===== src/rtl/mem_rd_arbiter_pkg.sv =====
`default_nettype none
// +----------------------------------------------------------------------------+
// | Module      : mem_rd_arbiter_pkg                                           |
// | Description : Shared constants and types for the memory read arbiter:     |
// |               default memory-port widths, requester ids, and the layout   |
// |               of one in-flight tag entry.                                  |
// | Revision    : 1.0 - initial release                                        |
// +----------------------------------------------------------------------------+
package mem_rd_arbiter_pkg;

  // Default configuration of the shared memory read port
  localparam int c_nreq  = 2;
  localparam int c_depth = 4;
  localparam int c_aw    = 16;
  localparam int c_dw    = 16;

  // Requester ids; fetch sits at index 0 and therefore wins first after reset
  localparam int REQ_FETCH = 0;
  localparam int REQ_LD    = 1;

  // Width of the id field, never narrower than one bit
  function automatic int id_width(input int nreq);
    return (nreq > 1) ? $clog2(nreq) : 1;
  endfunction

  localparam int c_tag_id_w = id_width(c_nreq);

  // One in-flight read: who asked, and which address is expected back
  typedef struct packed {
    logic [c_tag_id_w-1:0] id;
    logic [c_aw-1:0]       addr;
  } tag_entry_t;

endpackage : mem_rd_arbiter_pkg
`default_nettype wire


===== src/rtl/mem_rd_arbiter_if.sv =====
`default_nettype none
// +----------------------------------------------------------------------------+
// | Module      : mem_rd_arbiter_if                                            |
// | Description : Bus bundle between requesters, the arbiter and the memory.  |
// |   Requester side : req, req_addr (flattened, i at [i*AW +: AW]), gnt,      |
// |                    resp_valid (one-hot), resp_addr, resp_data             |
// |   Memory side    : mem_re, mem_raddr, mem_ready, mem_addr_out,            |
// |                    mem_data_out                                            |
// |   Modports       : slave  = arbiter view                                   |
// |                    master = requesters + memory model view                 |
// | Revision    : 1.0 - initial release                                        |
// +----------------------------------------------------------------------------+
interface mem_rd_arbiter_if
  import mem_rd_arbiter_pkg::*;
#(
  parameter int NREQ = c_nreq,
  parameter int AW   = c_aw,
  parameter int DW   = c_dw
) ();

  logic [NREQ-1:0]    req;
  logic [NREQ*AW-1:0] req_addr;
  logic [NREQ-1:0]    gnt;
  logic [NREQ-1:0]    resp_valid;
  logic [AW-1:0]      resp_addr;
  logic [DW-1:0]      resp_data;

  logic               mem_re;
  logic [AW-1:0]      mem_raddr;
  logic               mem_ready;
  logic [AW-1:0]      mem_addr_out;
  logic [DW-1:0]      mem_data_out;

  modport slave (
    input  req, req_addr, mem_ready, mem_addr_out, mem_data_out,
    output gnt, resp_valid, resp_addr, resp_data, mem_re, mem_raddr
  );

  modport master (
    output req, req_addr, mem_ready, mem_addr_out, mem_data_out,
    input  gnt, resp_valid, resp_addr, resp_data, mem_re, mem_raddr
  );

endinterface : mem_rd_arbiter_if
`default_nettype wire


===== src/rtl/mem_rd_arbiter_tag_fifo.sv =====
`default_nettype none
// +----------------------------------------------------------------------------+
// | Module      : mem_rd_arbiter_tag_fifo                                      |
// | Description : Synchronous FIFO holding in-flight read tags, oldest at the |
// |               head. Push and pop in the same cycle are allowed even when  |
// |               full. A separate occupancy counter tells full from empty.   |
// |   clk, rst    : clock, asynchronous active-high reset                      |
// |   i_push      : write i_push_data at the tail                              |
// |   i_pop       : drop the head entry                                        |
// |   o_head      : current head entry                                         |
// |   o_count     : occupancy, 0..DEPTH                                        |
// |   o_empty     : occupancy is zero                                          |
// | Revision    : 1.0 - initial release                                        |
// +----------------------------------------------------------------------------+
module mem_rd_arbiter_tag_fifo #(
  parameter int WIDTH = 17,
  parameter int DEPTH = 4
) (
  input  logic                     clk,
  input  logic                     rst,
  input  logic                     i_push,
  input  logic [WIDTH-1:0]         i_push_data,
  input  logic                     i_pop,
  output logic [WIDTH-1:0]         o_head,
  output logic [$clog2(DEPTH):0]   o_count,
  output logic                     o_empty
);

  localparam int                c_ptr_w = $clog2(DEPTH);
  localparam logic [c_ptr_w:0]  c_full  = (c_ptr_w + 1)'(DEPTH);

  logic [WIDTH-1:0]   r_mem [DEPTH];
  logic [c_ptr_w-1:0] r_wr_ptr;
  logic [c_ptr_w-1:0] r_rd_ptr;
  logic [c_ptr_w:0]   r_count;
  logic               w_do_push;
  logic               w_do_pop;

  // Guard against misuse so occupancy can never leave 0..DEPTH
  assign w_do_pop  = i_pop && (r_count != '0);
  assign w_do_push = i_push && ((r_count != c_full) || w_do_pop);

  always_ff @(posedge clk or posedge rst) begin
    if (rst) begin
      r_wr_ptr <= '0;
      r_rd_ptr <= '0;
      r_count  <= '0;
    end else begin
      // Pointers wrap naturally because DEPTH is a power of two
      if (w_do_push) r_wr_ptr <= r_wr_ptr + 1'b1;
      if (w_do_pop)  r_rd_ptr <= r_rd_ptr + 1'b1;
      case ({w_do_push, w_do_pop})
        2'b10:   r_count <= r_count + 1'b1;
        2'b01:   r_count <= r_count - 1'b1;
        default: r_count <= r_count;
      endcase
    end
  end

  // Storage needs no reset; occupancy decides what is valid
  always_ff @(posedge clk) begin
    if (w_do_push) r_mem[r_wr_ptr] <= i_push_data;
  end

  assign o_head  = r_mem[r_rd_ptr];
  assign o_count = r_count;
  assign o_empty = (r_count == '0);

endmodule : mem_rd_arbiter_tag_fifo
`default_nettype wire


===== src/rtl/mem_rd_arbiter.sv =====
`default_nettype none
// +----------------------------------------------------------------------------+
// | Module      : mem_rd_arbiter                                               |
// | Description : Shares one memory read port among NREQ requesters. Grants   |
// |               one request per cycle round-robin, records each issued read |
// |               in an in-order tag FIFO and routes every in-order memory    |
// |               response back to the requester that issued it.             |
// |   clk         : clock, all state on posedge                                |
// |   reset       : asynchronous active-high reset                             |
// |   bus         : requester and memory signals (slave modport)               |
// |   outstanding : reads issued and not yet answered                          |
// |   err         : sticky, set when a response address misses the FIFO head |
// | Revision    : 1.0 - initial release                                        |
// +----------------------------------------------------------------------------+
module mem_rd_arbiter
  import mem_rd_arbiter_pkg::*;
#(
  parameter int NREQ  = c_nreq,
  parameter int DEPTH = c_depth,
  parameter int AW    = c_aw,
  parameter int DW    = c_dw
) (
  input  logic                   clk,
  input  logic                   reset,
  mem_rd_arbiter_if.slave        bus,
  output logic [$clog2(DEPTH):0] outstanding,
  output logic                   err
);

  localparam int                 c_id_w     = id_width(NREQ);
  localparam int                 c_sum_w    = c_id_w + 1;
  localparam int                 c_cnt_w    = $clog2(DEPTH) + 1;
  localparam int                 c_ent_w    = c_id_w + AW;
  localparam logic [c_cnt_w-1:0] c_depth_n  = c_cnt_w'(DEPTH);
  localparam logic [c_sum_w-1:0] c_nreq_n   = c_sum_w'(NREQ);

  logic [AW-1:0]      w_req_addr [NREQ];
  logic [c_id_w-1:0]  r_rr_ptr;
  logic [c_sum_w-1:0] w_sum;
  logic [c_sum_w-1:0] w_sel_inc;
  logic [c_id_w-1:0]  w_sel;
  logic [c_id_w-1:0]  w_next_ptr;
  logic               w_found;
  logic               w_grant;
  logic               w_can_push;
  logic [NREQ-1:0]    w_gnt;

  logic [c_ent_w-1:0] w_head;
  logic [AW-1:0]      w_head_addr;
  logic [c_id_w-1:0]  w_head_id;
  logic [c_cnt_w-1:0] w_count;
  logic               w_empty;
  logic               w_hit;
  logic               w_pop;
  logic               w_mismatch;

  logic               r_mem_re;
  logic [AW-1:0]      r_mem_raddr;
  logic [NREQ-1:0]    r_resp_valid;
  logic [AW-1:0]      r_resp_addr;
  logic [DW-1:0]      r_resp_data;
  logic               r_err;

  generate
    for (genvar gi = 0; gi < NREQ; gi++) begin : g_unpack_addr
      assign w_req_addr[gi] = bus.req_addr[gi*AW +: AW];
    end
  endgenerate

  // Response matching against the oldest in-flight read
  assign w_head_addr = w_head[AW-1:0];
  assign w_head_id   = w_head[AW +: c_id_w];
  assign w_hit       = bus.mem_ready && !w_empty;
  assign w_pop       = w_hit && (bus.mem_addr_out == w_head_addr);
  assign w_mismatch  = w_hit && (bus.mem_addr_out != w_head_addr);

  // A pop in the same cycle frees a slot, so a full FIFO can still accept
  assign w_can_push  = (w_count < c_depth_n) || w_pop;

  // Round-robin: walk offsets from the highest down so the smallest offset
  // from the pointer with an active request is the one left in w_sel.
  always_comb begin
    w_found = 1'b0;
    w_sel   = '0;
    w_sum   = '0;
    for (int k = NREQ - 1; k >= 0; k--) begin
      w_sum = {1'b0, r_rr_ptr} + c_sum_w'(k);
      if (w_sum >= c_nreq_n) w_sum = w_sum - c_nreq_n;
      if (bus.req[w_sum[c_id_w-1:0]]) begin
        w_found = 1'b1;
        w_sel   = w_sum[c_id_w-1:0];
      end
    end
  end

  assign w_grant    = w_found && w_can_push;
  assign w_sel_inc  = {1'b0, w_sel} + 1'b1;
  assign w_next_ptr = (w_sel_inc == c_nreq_n) ? '0 : w_sel_inc[c_id_w-1:0];

  always_comb begin
    w_gnt = '0;
    if (w_grant) w_gnt[w_sel] = 1'b1;
  end

  mem_rd_arbiter_tag_fifo #(
    .WIDTH (c_ent_w),
    .DEPTH (DEPTH)
  ) u_tag_fifo (
    .clk         (clk),
    .rst         (reset),
    .i_push      (w_grant),
    .i_push_data ({w_sel, w_req_addr[w_sel]}),
    .i_pop       (w_pop),
    .o_head      (w_head),
    .o_count     (w_count),
    .o_empty     (w_empty)
  );

  always_ff @(posedge clk or posedge reset) begin
    if (reset) begin
      r_mem_re     <= 1'b0;
      r_mem_raddr  <= '0;
      r_rr_ptr     <= c_id_w'(REQ_FETCH);
      r_resp_valid <= '0;
      r_resp_addr  <= '0;
      r_resp_data  <= '0;
      r_err        <= 1'b0;
    end else begin
      r_mem_re <= w_grant;
      if (w_grant) begin
        r_mem_raddr <= w_req_addr[w_sel];
        r_rr_ptr    <= w_next_ptr;
      end
      r_resp_valid <= w_pop ? (NREQ'(1) << w_head_id) : '0;
      if (w_pop) begin
        r_resp_addr <= bus.mem_addr_out;
        r_resp_data <= bus.mem_data_out;
      end
      // Responses with an empty FIFO are strays and never flag an error
      if (w_mismatch) r_err <= 1'b1;
    end
  end

  assign bus.gnt        = w_gnt;
  assign bus.mem_re     = r_mem_re;
  assign bus.mem_raddr  = r_mem_raddr;
  assign bus.resp_valid = r_resp_valid;
  assign bus.resp_addr  = r_resp_addr;
  assign bus.resp_data  = r_resp_data;
  assign outstanding    = w_count;
  assign err            = r_err;

endmodule : mem_rd_arbiter
`default_nettype wire


===== src/flat_wrapper.sv =====
// flat-port wrapper written by rule: the top's interface ports become plain ports
module mem_rd_arbiter_flat import mem_rd_arbiter_pkg::*;
#(
  parameter int NREQ  = c_nreq,
  parameter int DEPTH = c_depth,
  parameter int AW    = c_aw,
  parameter int DW    = c_dw
)
  (clk, reset, outstanding, err, bus_req, bus_req_addr, bus_mem_ready, bus_mem_addr_out, bus_mem_data_out, bus_gnt, bus_resp_valid, bus_resp_addr, bus_resp_data, bus_mem_re, bus_mem_raddr);
  mem_rd_arbiter_if #(.NREQ(NREQ), .AW(AW), .DW(DW)) bus_i ();
  input  logic clk;
  input  logic reset;
  output logic [$clog2(DEPTH):0] outstanding;
  output logic err;
  input wire logic [$bits(bus_i.req)-1:0] bus_req;
  input wire logic [$bits(bus_i.req_addr)-1:0] bus_req_addr;
  input wire logic [$bits(bus_i.mem_ready)-1:0] bus_mem_ready;
  input wire logic [$bits(bus_i.mem_addr_out)-1:0] bus_mem_addr_out;
  input wire logic [$bits(bus_i.mem_data_out)-1:0] bus_mem_data_out;
  output wire logic [$bits(bus_i.gnt)-1:0] bus_gnt;
  output wire logic [$bits(bus_i.resp_valid)-1:0] bus_resp_valid;
  output wire logic [$bits(bus_i.resp_addr)-1:0] bus_resp_addr;
  output wire logic [$bits(bus_i.resp_data)-1:0] bus_resp_data;
  output wire logic [$bits(bus_i.mem_re)-1:0] bus_mem_re;
  output wire logic [$bits(bus_i.mem_raddr)-1:0] bus_mem_raddr;
  assign bus_i.req = bus_req;
  assign bus_i.req_addr = bus_req_addr;
  assign bus_i.mem_ready = bus_mem_ready;
  assign bus_i.mem_addr_out = bus_mem_addr_out;
  assign bus_i.mem_data_out = bus_mem_data_out;
  assign bus_gnt = bus_i.gnt;
  assign bus_resp_valid = bus_i.resp_valid;
  assign bus_resp_addr = bus_i.resp_addr;
  assign bus_resp_data = bus_i.resp_data;
  assign bus_mem_re = bus_i.mem_re;
  assign bus_mem_raddr = bus_i.mem_raddr;
  mem_rd_arbiter #(.NREQ(NREQ), .DEPTH(DEPTH), .AW(AW), .DW(DW)) u_core (.clk(clk), .reset(reset), .bus(bus_i), .outstanding(outstanding), .err(err));
endmodule

===== config.mk =====
export PLATFORM = asap7
export DESIGN_NAME = mem_rd_arbiter_flat
export DESIGN_NICKNAME = d
export VERILOG_FILES = /design/src/rtl/mem_rd_arbiter_pkg.sv /design/src/rtl/mem_rd_arbiter_if.sv /design/src/rtl/mem_rd_arbiter_tag_fifo.sv /design/src/rtl/mem_rd_arbiter.sv /design/src/flat_wrapper.sv
export SDC_FILE = /design/constraint.sdc
export NUM_CORES = 1
export LEC_CHECK = 0
export BUFFER_PORTS_ARGS = -buffer_cell BUFx2_ASAP7_75t_R
export CAP_MARGIN = 25
export CORE_MARGIN = 2.5
export CORE_UTILIZATION = 58
export CORNER = TC
export DETAILED_ROUTE_END_ITERATION = 12
export PLACE_DENSITY = 0.81
export SLEW_MARGIN = 20
export SYNTH_ARGS = -nofsm -noshare
export SYNTH_HDL_FRONTEND = slang
export SYNTH_SLANG_ARGS = --single-unit

===== constraint.sdc =====
# times in ps, capacitances in fF
create_clock -name clk -period 580 [get_ports clk]
set_input_delay 116 -clock clk [delete_from_list [all_inputs] [get_ports clk]]
set_output_delay 116 -clock clk [all_outputs]
set_load 1 [all_outputs]

### Yosys cells after proc, flatten, opt, wreduce, memory -nomap -nowiden

Memories as Yosys holds them, arrays and structs flattened.
Index checks and enable logic that the tools add are counted.
Widths: inputs -> output; s select.

| storage, ports and cells | value |
|---|---|
| flip-flop bits (word level) | 60 |
| RAM bits | 68 |
| logic and storage cells | 69 |
| memories kept | 1 |

Memories:

| memory | words | bits a word | rd ports | clocked after memory_dff | write ports | RTL line | text |
|---|---|---|---|---|---|---|---|
| u_core.u_tag_fifo.r_mem | 4 | 17 | 1 | 0 | 1 | mem_rd_arbiter_tag_fifo.sv:32 | `logic [WIDTH-1:0] r_mem [DEPTH];` |

| cells by class | value |
|---|---|
| add/sub/neg operators | 8 |
| $lt $le $gt $ge | 8 |
| equality and inequality tests | 6 |
| shift-type cells | 1 |
| mux-type cells | 21 |
| bitwise gates (word level) | 1 |
| reductions and logical operators | 13 |

Operators by type and width:

| kind | count |
|---|---|
| $mux 16 | 3 |
| $eq 16x16->1 | 1 |
| $ne 16x16->1 | 1 |
| $mux 1 | 14 |
| $logic_and 1x1->1 | 7 |
| $lt 1x2->1 const B | 3 |
| $pmux 3 s2 | 1 |
| $add 1x1->2 const B | 2 |
| $add 2x1->2 const B | 2 |
| $eq 2x2->1 const B | 2 |
| $ge 2x2->1 const B | 2 |
| $mux 2 | 2 |
| $add 3x1->3 const B | 1 |
| $logic_not 3->1 | 1 |
| $lt 3x3->1 const B | 1 |
| $ne 3x3->1 const B | 1 |
| $reduce_bool 3->1 | 1 |
| $sub 3x1->3 const B | 1 |
| $eq 2x1->1 const B | 1 |
| $ge 1x2->1 const B | 1 |
| $logic_or 1x1->1 | 2 |
| $not 1->2 | 1 |
| $reduce_bool 2->1 | 1 |
| $shl 1x1->2 const A | 1 |
| 4 further kinds | 5 |

### Logic depth before layout (Yosys ltp)

Gate-level depths: netlist of the first run.

| logic depth | value |
|---|---|
| depth after elaboration | 12 |
| mapped depth | 14 |

### Modules after synthesis

From an unflattened synthesis of the first run, not the netlist that was laid out.

| second synthesis, totals | value |
|---|---|
| cell total of the unflattened synthesis | 762 |
| area total of the unflattened synthesis | 100.252 µm² |

Modules (own cells, without submodules):

| module | instances | cells each | area an instance (µm²) |
|---|---|---|---|
| mem_rd_arbiter_tag_fifo | 1 | 400 | 51.584 |
| mem_rd_arbiter | 1 | 362 | 48.668 |

### Worst setup path before layout of the first run

OpenSTA, ideal clock, no wires.

| timing path | value |
|---|---|
| path type | register to output |
| from | register u_core.u_tag_fifo.r_rd_ptr[1] |
| to | output bus_gnt[0] |
| arrival | 367.2 ps |
| required time | 464.0 ps |
| path slack | 96.8 ps |
| cell stages (with the launch flop) | 11 |
| path buffers | 3 |
| cells stage by stage | DFFASRHQNx1 -> BUFx4f -> BUFx3 -> OA211x2 -> NOR2x1 -> XNOR2x2 -> OR4x1 -> OR5x1 -> AO21x1 -> BUFx2 -> NOR2x1 |

| between the ends | value |
|---|---|
| longest elaborated chain between the ends | 6 |

RTL lines:

| element | RTL line | text |
|---|---|---|
| start: declaration | mem_rd_arbiter_tag_fifo.sv:34 | `logic [c_ptr_w-1:0] r_rd_ptr;` |
| start signal: assignment | mem_rd_arbiter_tag_fifo.sv:51 | `if (w_do_pop) r_rd_ptr <= r_rd_ptr + 1'b1;` |
| $mem_v2 4x17 | -- |  |
| $eq 16x16->1 | mem_rd_arbiter.sv:74 | `assign w_pop = w_hit && (bus.mem_addr_out == w_head_addr);` |
| $logic_and 1x1->1 | mem_rd_arbiter.sv:74 |  |
| $logic_or 1x1->1 | mem_rd_arbiter.sv:78 | `assign w_can_push = (w_count < c_depth_n) \|\| w_pop;` |
| $logic_and 1x1->1 | mem_rd_arbiter.sv:96 | `assign w_grant = w_found && w_can_push;` |
| $mux 2 | mem_rd_arbiter.sv:102 | `if (w_grant) w_gnt[w_sel] = 1'b1;` |
| end: declaration | flat_wrapper.sv:20 | `output wire logic [$bits(bus_i.gnt)-1:0] bus_gnt;` |

Every way passes these cells.

### Final worst setup path of the first run

Ends and elaborated chain as after synthesis.

==> results of run 1 <==
[placed cells by master (no fill, tap or decap), drive strengths merged]
master | netlist | routed
DFFASRHQN | 60 | 60
AND2 | 44 | 44
OA21 | 118 | 118
NOR2 | 9 | 9
OA211 | 15 | 15
OR3 | 8 | 8
DFFHQN | 68 | 68
NOR3 | 17 | 17
XNOR2 | 23 | 23
AO21 | 46 | 46
TIEHI | 1 | 60
AND3 | 20 | 20
XOR2 | 5 | 5
OAI21 | 2 | 2
OR2 | 18 | 18
AND4 | 4 | 4
AOI21 | 15 | 15
BUF | 47 | 186
INV | 90 | 95
AOI221 | 1 | 1
NAND2 | 118 | 118
OR4 | 15 | 15
OR5 | 2 | 2
[worst max-delay path, cell delays in order, from the launching register on]
cell and delay (ps):
DFFASRHQNx1 60, BUFx6f 28, BUFx6f 23, AND2x4 20, AO21x2 30, AND3x1 20, OR4x1 38, OR4x1 43
OR5x1 59, AO21x1 33, NOR2x1 13, BUFx3 22
[flip-flops by register name, indices dropped and copies added, names as in the netlist, 2 cells and up]
register	cells
u_core.bus.mem_raddr	16
u_core.u_tag_fifo.r_rd_ptr	2
u_core.bus.resp_valid	2
u_core.bus.resp_data	16
u_core.u_tag_fifo.r_mem	68
u_core.u_tag_fifo.o_count	3
u_core.bus.resp_addr	16
u_core.u_tag_fifo.r_wr_ptr	2
[power breakdown]
group	switching (uW)	leakage (uW)	internal [uW]	total [uW]
combinational	227	0.0697	292	519
clock	101	0.00715	166	268
sequential	68.2	0.0272	420	488
[per-stage QoR]
step | hold slack (ps) | utilization (%)
floorplan | 62.7 | -
global placement | 64.4 | 67.4
detailed placement | 64.2 | 67.4
CTS | 54.1 | 71.9
global route | 49.7 | 72.0
finish | 55.5 | 72.0
[cell families (layout without fill, tap and decap cells)]
| family | after synthesis | in the layout | share of synthesized area [%] |
|---|---|---|---|
| DFF | 128 | 128 | 42.8 |
| and+or+nand+nor | 255 | 255 | 24.0 |
| buffers and inverters | 137 | 281 | 8.54 |
| AOI/OAI and AO/OA | 197 | 197 | 20.1 |
| other | 1 | 60 | 0.0440 |
| xor gates and xnor gates | 28 | 28 | 4.51 |
[worst max-delay path by stage]
stage / from / endpoint / cells past startpoint
6_report: u_core.u_tag_fifo.r_rd_ptr[1] / bus_gnt[0] / 11
5_1_grt: u_core.u_tag_fifo.r_rd_ptr[1] / bus_gnt[0] / 11
4_1_cts: u_core.u_tag_fifo.r_rd_ptr[1] / bus_gnt[0] / 11
3_5_place_dp: u_core.u_tag_fifo.r_rd_ptr[1] / bus_gnt[1] / 10
3_3_place_gp: u_core.u_tag_fifo.r_rd_ptr[1] / bus_gnt[0] / 10
2_1_floorplan: u_core.u_tag_fifo.r_rd_ptr[1] / bus_gnt[0] / 10
[timing repair]
item | CTS | global route
gates cloned | 5 | 0
setup buffers | 11 | 1
endpoints found under the setup margin | 2 | 2
resized for setup | 30 | 1
pin swaps | 10 | 2
[routing by layer]
metal  track usage [%]  part of all wire, %
M2                18.2                   39
M3                14.1                   43
M5                2.16                  2.8
M4                4.73                   15
M6                   0                    0
M7                   0                    0
[final cells by class]
type,count,share of cell area [%]
Clock buffer,27,4.01
Clock inverter,5,0.258
Inverter,90,3.37
Multi-Input combinational cell,480,40.9
Sequential cell,128,35.8
Tap cell,94,2.31
Tie cell,60,2.21
Timing Repair Buffer,159,11.1
==> PnR_summary.wiki, run 1 <==
{| class="wikitable"
! Metric !! Value
|-
| Result of the run || finished with violations
|-
| Failing checks || setup timing
|-
| Critical Path Sink Type || output pin
|-
| Via density per instance || 6.72
|-
| Area growth, synth to finish || 19.4%
|-
| Syn Area/Cell || 0.133 um^2
|-
| Effective utilization at floorplan || 60.2%
|-
| CP required || 464 ps
|-
| Final Net Count || 1005
|-
| Final wirelength || 2170 um
|-
| Number of detailed-route iterations in the first pass || 4
|-
| Areal power density over the cells || 10700 nW/um^2
|-
| Worst-case clock buffer depth || 2
|-
| Type of the most critical hold path || input pin to flop
|-
| Final Hold Viols || 0
|-
| Hold Path Origin || bus_mem_data_out[1]
|-
| Ratio of final minimum period to clock period || 102%
|-
| Fin. max-slew vios || 0
|-
| M3 routed wirelength || about 940 um
|-
| Detail Route Antenna Nets || 0
|-
| Core region area || 165 um^2
|-
| Vias after detailed routing || 7013
|-
| Synthesized cell area || about 99 um^2
|-
| DRC violation count after routing || 0
|-
| R2R setup slack || ~67 ps
|-
| Synthesized flop and latch total || roughly 130
|-
| Final total negative setup slack || -23.4 ps
|-
| Clk sinks || 128
|-
| First-pass GRT wire length || 3340 um
|-
| Depth of the worst hold-timing path || 2
|-
| Clock-pin transition on the worst setup and hold timing paths || around 15 ps
|-
| Fmax || 1690 MHz
|-
| Final worst path period need || 593 ps
|-
| Synth cell count leaders || NAND2x1, OA21x2, INVx1
|-
| Pin count of the biggest net entering global routing || 65
|-
| Multi-input combinational cell area || 48.6 um^2
|-
| WHS Endpoint || u_core.bus.resp_data[1]
|-
| Total Die Area || roughly 330 um^2
|-
| Static power due to leakage || 0.104 uW
|-
| Share of layout cells above drive strength 1 || 44.7%
|-
| # setup viols final || 2
|-
| Clk Latency, worst-skew pair || 85 ps
|-
| Top FF cell, synth || DFFHQNx1
|-
| Max Cap Violations || 0
|-
| Top cells by area in the synthesized netlist || DFFASRHQNx1, DFFHQNx1, OA21x2, NAND2x1, AO21x1
|-
| Cell taking the most area after synthesis || DFFASRHQNx1
|-
| Avg WL per Cell || 2.08 um
|-
| Clk_skew || ~7.5 ps
|-
| Transition time of the tightest slew-check pin || about 160 ps
|-
| Worst slew slack as a fraction of its limit || 51.2%
|-
| Number of cells on the worst reg-to-reg path || 12
|-
| CTS tree || built
|-
| Instance count of the mapped netlist || 746
|-
| Number of distinct library cells after synthesis || 28
|-
| Crit Reg-Reg Endpoint || u_core.bus.resp_data[3]
|-
| Violation count after the first detailed-route iteration || roughly 120
|-
| HPWL after detailed placement || 1590 um
|-
| Die H || 18.1 um
|-
| CP max FO || 6
|-
| Sequential element share of the synthesized area || 42.8%
|-
| Diode count || 0
|-
| CP startpoint kind || flop
|-
| Async S/R FF share, synth || 46.9%
|-
| Area of all sequential standard cells || 42.6 um^2
|-
| Pre-CTS worst setup slack || 51.1 ps
|-
| Final RePlAce weighted congestion || 0.541
|-
| Global-route congestion overflow total || 0
|-
| WL M2 || roughly 850 um
|-
| Yosys warning count || 1
|-
| Number of placement rows || 47
|-
| Post-CTS Hold Buffers || 0
|-
| Worst vdd ir || 3100 uV
|-
| Unrepaired setup endpoints after global routing || yes
|-
| Number of cells after detailed placement || 994
|-
| Instance area after placement || 111 um^2
|-
| Htree depth || 4
|-
| Area share of the largest cell type after synthesis || 22.9%
|-
| Total power draw || around 1300 uW
|-
| Total of buffers placed on input and output ports || 125
|-
| Cell chosen for the clock root || BUFx4
|-
| Fill cells || 805
|-
| Number of non-filler instances in the completed layout || ~1000
|-
| Area of all placed cells without fillers || 119 um^2
|-
| Total global-route track usage || under 10%
|-
| Crit path setup slack, layout || -13.0 ps
|-
| Horizontal die dimension || 18.1 um
|-
| Crit Path Class || flop to output pin
|-
| Data arrival at the endpoint of the critical path || ~480 ps
|-
| Via count of the first global-routing pass || about 6500
|-
| M4 WL || 316 um
|-
| Launch point of the worst reg-to-reg path || u_core.u_tag_fifo.r_rd_ptr[1]
|-
| Clock buffers created by TritonCTS || 17
|-
| Number of placed I/O pins || ~130
|}
Note: power is estimated with default switching activity, not from simulation.
==> inputs of run 2 (changes only) <==
- SYNTH_HIERARCHICAL: not set -> 1
- SYNTH_MINIMUM_KEEP_SIZE: not set -> 0
==> run 2 against run 1 <==
The run still ends with setup timing unresolved. Highest routed layer unchanged. Via count rose by 6.5%. Non-clock buffer count fell by 9. Synthesized cell count rose by 2.1%. Critical path type unchanged. Clock power rose by 5%.
==> PnR_summary.wiki, run 2 <==
{| class="wikitable"
! Metric !! Value
|-
| Avg WL per Cell || 2.22 um
|-
| Final Hold Viols || 0
|-
| Number of flip-flops in the largest register || 68
|-
| Pre-CTS worst setup slack || 42.4 ps
|-
| HPWL after detailed placement || about 1700 um
|-
| CP max FO || 8
|-
| Via count of the first global-routing pass || 6748
|-
| Critical Path Sink Type || output pin
|-
| Static power due to leakage || 0.0975 uW
|-
| Area of all sequential standard cells || 42.6 um^2
|-
| Clock buffers created by TritonCTS || 17
|-
| Standard cell with the maximum stage delay on the critical path || DFFASRHQNx1
|-
| Instance count of the mapped netlist || 762
|-
| CP required || about 460 ps
|-
| Instance area after placement || between 100 and 150 um^2
|-
| Area share of the largest cell type after synthesis || 22.7%
|-
| Sequential element share of the synthesized area || 42.5%
|-
| Crit path setup slack, layout || -7.48 ps
|-
| Async S/R FF share, synth || 46.9%
|-
| CP startpoint kind || flop
|-
| Fin. max-slew vios || 0
|-
| Total of buffers placed on input and output ports || 125
|-
| Core region area || between 150 and 200 um^2
|-
| Multi-input combinational cell area || 47.4 um^2
|-
| Clk sinks || 128
|-
| Share of total power in sequential cells || 38.0%
|-
| Top register by number of flip-flops || u_core/u_tag_fifo/r_mem
|-
| Combinational share of power || 39.9%
|-
| Clock-pin transition on the worst setup and hold timing paths || 15 ps
|-
| Number of placed I/O pins || 126
|-
| Ratio of final minimum period to clock period || 101%
|-
| Sw Ratio || 34.1%
|-
| Detail Route Antenna Nets || 0
|-
| Area growth, synth to finish || 18.2%
|-
| Data arrival at the endpoint of the critical path || 471 ps
|-
| Worst vdd ir || 3450 uV
|-
| Diode count || 0
|-
| Vias after detailed routing || 7469
|-
| Synthesized cell area || 100 um^2
|-
| Clk Latency, worst-skew pair || between 80 and 90 ps
|-
| Cell chosen for the clock root || BUFx4
|-
| Yosys warning count || 34
|-
| Failing checks || setup timing
|-
| Pin count of the biggest net entering global routing || between 50 and 60
|-
| Final total negative setup slack || -8.45 ps
|-
| Via density per instance || roughly 7.2
|-
| Number of non-filler instances in the completed layout || 1038
|-
| Number of cells after detailed placement || 996
|-
| Effective utilization at floorplan || between 60% and 70%
|-
| Final RePlAce weighted congestion || ~0.56
|-
| Top FF cell, synth || DFFHQNx1
|-
| Count of buffer and inverter cells on the critical path || 4
|-
| Number of detailed-route iterations in the first pass || 4
|-
| DRC violation count after routing || 0
|-
| Worst path cell trace || BUFx6f > BUFx16f > NAND2x1 > OA211x2 > AO21x1 > XOR2x2 > OR4x1 > OR5x1 > NOR3x2 > BUFx6f > OA211x2 > BUFx3
|-
| CP max stage delay || 59 ps
|-
| Crit Path Class || flop to output pin
|-
| Clk_skew || 5.37 ps
|-
| Final Net Count || 1000
|-
| Total Die Area || 329 um^2
|-
| Most frequent cells in the layout || BUFx2, INVx1, NAND2x1
|-
| Final worst path period need || 587 ps
|-
| Share of layout cells above drive strength 1 || a little under 40%
|-
| Htree depth || 4
|-
| # setup viols final || 2
|-
| CP delay by family, top || simple AND/OR/NAND/NOR gates
|-
| Type of the most critical hold path || input pin to async pin
|-
| Synth cell count leaders || INVx1, NAND2x1, OA21x2
|-
| Cell taking the most area after synthesis || DFFASRHQNx1
|-
| Area of all placed cells without fillers || 118 um^2
|-
| Synthesized flop and latch total || between 100 and 150
|-
| CTS tree || built
|-
| Total power draw || 1270 uW
|-
| Result of the run || finished with violations
|-
| Max Cap Violations || 0
|-
| Unrepaired setup endpoints after global routing || yes
|-
| Fmax || 1700 MHz
|-
| Violation count after the first detailed-route iteration || 222
|-
| First-pass GRT wire length || 3570 um
|-
| Clock network fraction of design power || approximately 22%
|-
| Number of placement rows || 47
|-
| Internal || approximately 840 uW
|-
| Worst-case clock buffer depth || 2
|-
| Horizontal die dimension || 18.1 um
|-
| Die H || roughly 18 um
|-
| Total global-route track usage || 8.40%
|-
| Fill cells || 844
|-
| Areal power density over the cells || 10700 nW/um^2
|-
| Post-CTS Hold Buffers || 0
|-
| Transition time of the tightest slew-check pin || approximately 210 ps
|-
| Worst slew slack as a fraction of its limit || between 30 and 40%
|-
| Most common library cell in the layout ignoring fill and taps || BUFx2
|-
| Global-route congestion overflow total || 0
|-
| Leading cell type by number of instances after synthesis || INVx1
|-
| Top cells by area in the synthesized netlist || DFFASRHQNx1, DFFHQNx1, OA21x2, NAND2x1, OR4x1
|-
| Final wirelength || ~2300 um
|-
| Syn Area/Cell || ~0.13 um^2
|-
| Switching Power || around 430 uW
|-
| Number of distinct library cells after synthesis || 35
|}
run 2: metal layers:
metal | track usage (%) | vias up | routed length (um) | share of wire, %
M1 | - | 2832 | - | -
M2 | 19.2 | 3991 | 862 | 37
M3 | 15.1 | 592 | 1030 | 45
M4 | 5.25 | 54 | 356 | 15
M5 | 1.80 | 0 | 55 | 2.4
M6 | 0 | 0 | 0 | 0
M7 | 0 | - | 0 | 0
run 2: area by class of cell:
type,instances,share of cell area (%)
timing repair buffer,150,10.6
clock inverter,10,0.726
tap,94,2.31
clock buffer,22,3.80
multi-input combinational,457,40.0
inverter,117,4.41
sequential,128,35.9
tie,60,2.21
run 2: through the flow:
step,util [%],hold slack [ps]
2_1_floorplan,-,53.8
3_3_place_gp,67.1,56.4
3_5_place_dp,67.1,57.9
4_1_cts,71.0,47.1
5_1_grt,71.5,41.2
6_report,71.5,46.3
run 2: cell families after synthesis:
group           synth area share (%)
simple gates                    20.1
flops                           42.5
compound gates                  23.7
xor+xnor                        3.36
other cells                   0.0873
buf+inv                         10.3
run 2: final timing paths:
path	from	end	slack [ps]	cells past startpoint
worst max register to register	u_core/u_tag_fifo/r_rd_ptr[0]	u_core/u_tag_fifo/r_mem[1][0]	14	17
min in group clk	u_core/err	u_core/err	58	1
max in group asynchronous	reset	u_core/bus.mem_raddr[4]	465	3
worst min register to register	u_core/err	u_core/err	58	1
worst min-delay path	reset	u_core/bus.resp_valid[1]	46	2
worst max-delay path	u_core/u_tag_fifo/r_rd_ptr[0]	bus_gnt[0]	-7	12
run 2: repair_timing:
action,4_1_cts,5_1_grt
gates cloned,3,0
setup buffers,4,1
pin swaps,3,2
endpoints found under the hold margin,0,0
endpoints found under the setup margin,2,2
gates resized for setup,14,1
run 2: power groups by stage:
stage / Combinational (uW) / Clock [uW] / Sequential [uW]
2_1_floorplan: 446 / 0 / 471
3_3_place_gp: 495 / 0 / 485
3_5_place_dp: 502 / 0 / 487
4_1_cts: 505 / 282 / 482
5_1_grt: 531 / 292 / 488
6_report: 507 / 281 / 483
==> inputs of run 3 (changes only) <==
--- a/config.mk
+++ b/config.mk
@@ -8,5 +8,5 @@
 export BUFFER_PORTS_ARGS = -buffer_cell BUFx2_ASAP7_75t_R
 export CAP_MARGIN = 25
-export CORE_MARGIN = 2.5
+export CORE_MARGIN = 0.75
 export CORE_UTILIZATION = 58
 export CORNER = TC
==> constraint.sdc (replaced) <==
# times in ps, capacitances in fF
create_clock -name clk -period 580 [get_ports clk]
set_input_delay 87 -clock clk [delete_from_list [all_inputs] [get_ports clk]]
set_output_delay 87 -clock clk [all_outputs]
set_load 1 [all_outputs]
==> run 3 against run 2 <==
The flow now finishes without violations. Clock power is 2% lower. Sequential power hardly changed. Via count is 1.6% lower. Register-to-register slack better by 8 ps. Non-clock buffer count is 4 higher. Setup slack better by 21 ps. Die area is 35% lower. Combinational power is 1% lower. Power is 0.85% lower. Sequential cell count stayed put. Largest power group unchanged.
==> PnR_summary.wiki, run 3 (synthesized netlist as in run 2, its figures left out) <==
{| class="wikitable"
! Metric !! Value
|-
| Result of the run || complete, no violations
|-
| Max Cap Violations || 0
|-
| Static power due to leakage || between 0.09 and 0.1 uW
|-
| Diode count || 0
|-
| Final total negative setup slack || 0 ps
|-
| Number of cells after detailed placement || 998
|-
| Worst-case clock buffer depth || 2
|-
| HPWL after detailed placement || 1410 um
|-
| Top register by number of flip-flops || u_core/u_tag_fifo/r_mem
|-
| Fin. max-slew vios || 0
|-
| CP startpoint kind || flop
|-
| Final worst path period need || 566 ps
|-
| Clock-pin transition on the worst setup and hold timing paths || approximately 14 ps
|-
| Fill cells || 907
|-
| Ratio of final minimum period to clock period || 97.6%
|-
| Horizontal die dimension || 14.6 um
|-
| First-pass GRT wire length || 3310 um
|-
| Global-route congestion overflow total || 0
|-
| Vias after detailed routing || 7352
|-
| Crit Path Class || flop to output pin
|-
| Violation count after the first detailed-route iteration || 205
|-
| Critical Path Sink Type || output pin
|-
| Total global-route track usage || about an eighth
|-
| Clock buffers created by TritonCTS || 17
|-
| Via count of the first global-routing pass || 6762
|-
| Number of placement rows || 48
|-
| Number of flip-flops in the largest register || 68
|-
| Core region area || roughly 170 um^2
|-
| Total of buffers placed on input and output ports || 125
|-
| Fmax || 1770 MHz
|-
| Type of the most critical hold path || input pin to async pin
|-
| Area of all sequential standard cells || 42.6 um^2
|-
| Final wirelength || approximately 2100 um
|-
| Share of layout cells above drive strength 1 || 39.2%
|-
| M4 WL || 226 um
|-
| Clk sinks || 128
|-
| # setup viols final || 0
|-
| Number of detailed-route iterations in the first pass || 4
|-
| Most frequent cells in the layout || BUFx2, INVx1, NAND2x1
|-
| Avg WL per Cell || 1.97 um
|-
| Detail Route Antenna Nets || 0
|-
| CP max FO || 11
|-
| Post-CTS Hold Buffers || 0
|-
| Pin count of the biggest net entering global routing || 54
|-
| Final Net Count || 1004
|-
| Effective utilization at floorplan || 59.0%
|-
| Transition time of the tightest slew-check pin || ~210 ps
|-
| Areal power density over the cells || ~11000 nW/um^2
|-
| Final Hold Viols || 0
|-
| M3 routed wirelength || between 900 and 1000 um
|-
| Tightest hold margin || ~13 ps
|-
| Total Die Area || 215 um^2
|-
| Die H || 14.6 um
|-
| Worst vdd ir || 2560 uV
|-
| Htree depth || 4
|-
| Area growth, synth to finish || 18.3%
|-
| Area of all placed cells without fillers || 119 um^2
|-
| CP required || 493 ps
|-
| WL M2 || 816 um
|-
| Clk_skew || 5.41 ps
|-
| Instance area after placement || 111 um^2
|-
| Final RePlAce weighted congestion || 0.568
|-
| Crit path setup slack, layout || 13.7 ps
|-
| Via density per instance || 7.05
|-
| CTS tree || built
|-
| Data arrival at the endpoint of the critical path || 479 ps
|-
| Worst slew slack as a fraction of its limit || 34.9%
|-
| Multi-input combinational cell area || 47.4 um^2
|-
| Cell chosen for the clock root || BUFx4
|-
| Pre-CTS worst setup slack || 31.6 ps
|-
| Most common library cell in the layout ignoring fill and taps || BUFx2
|-
| Clk Latency, worst-skew pair || around 83 ps
|-
| DRC violation count after routing || 0
|-
| Number of non-filler instances in the completed layout || roughly 1000
|-
| Number of placed I/O pins || 126
|}
-- run 3: changes by cell type in the layout (fill, tap and decap cells not counted), sizes merged --
cell  before  now
BUF      172  182
INV      127  120
-- run 3: timing repair --
action / in CTS / in global routing
gates cloned: 5 / 1
setup buffers: 4 / 2
endpoints found under the setup margin: 2 / 2
pin swaps: 1 / 2
gates resized for setup: 9 / 0
-- run 3: cell type report --
cell class | count | area share, %
tie | 60 | 2.21
multi-input combinational | 457 | 39.9
sequential | 128 | 35.9
clock buffer | 28 | 4.19
timing repair buffer | 154 | 10.8
tap | 96 | 2.36
clock inverter | 3 | 0.184
inverter | 117 | 4.40
-- run 3: worst paths after layout --
kind	from	end	slack, ps	cells past startpoint
max	u_core/u_tag_fifo/r_rd_ptr[0]	bus_gnt[0]	14	11
min	reset	u_core/bus.resp_data[9]	13	2
max reg2reg	u_core/u_tag_fifo/r_rd_ptr[0]	u_core/u_tag_fifo/r_mem[1][4]	22	15
min reg2reg	u_core/err	u_core/err	58	1
max in group asynchronous	reset	u_core/bus.resp_addr[7]	500	3
min in group clk	bus_mem_data_out[4]	u_core/bus.resp_data[4]	49	3
-- run 3: worst max-delay path: stages (launching register included) --
cell         delay [ps]
DFFASRHQNx1          61
BUFx6f               26
BUFx4                34
OA211x2              34
AO21x1               25
XOR2x2               27
OR4x1                36
OR5x1                51
NOR3x2               27
BUFx12f              26
OA211x2              26
BUFx2                19
-- run 3: layer usage --
layer | up-vias | global-route usage [%] | part of all wire (%)
M3 | 484 | 23.0 | 47
M1 | 2839 | - | -
M4 | 50 | 3.64 | 11
M6 | 0 | 0 | 0
M7 | - | 0 | 0
M5 | 0 | 3.12 | 2.5
M2 | 3979 | 29.6 | 40
-- run 3: stage by stage --
stage / utilization, % / power [uW]
floorplan: - / 917
global placement: 65.5 / 981
detailed placement: 65.5 / 985
CTS: 69.3 / 1260
global route: 69.8 / 1300
finish: 69.8 / 1260
-- run 3: where the power goes --
part,switching (uW),leakage (uW),internal [uW]
clock,102,0.00741,173
sequential,87.1,0.0249,396
combinational,229,0.0653,273
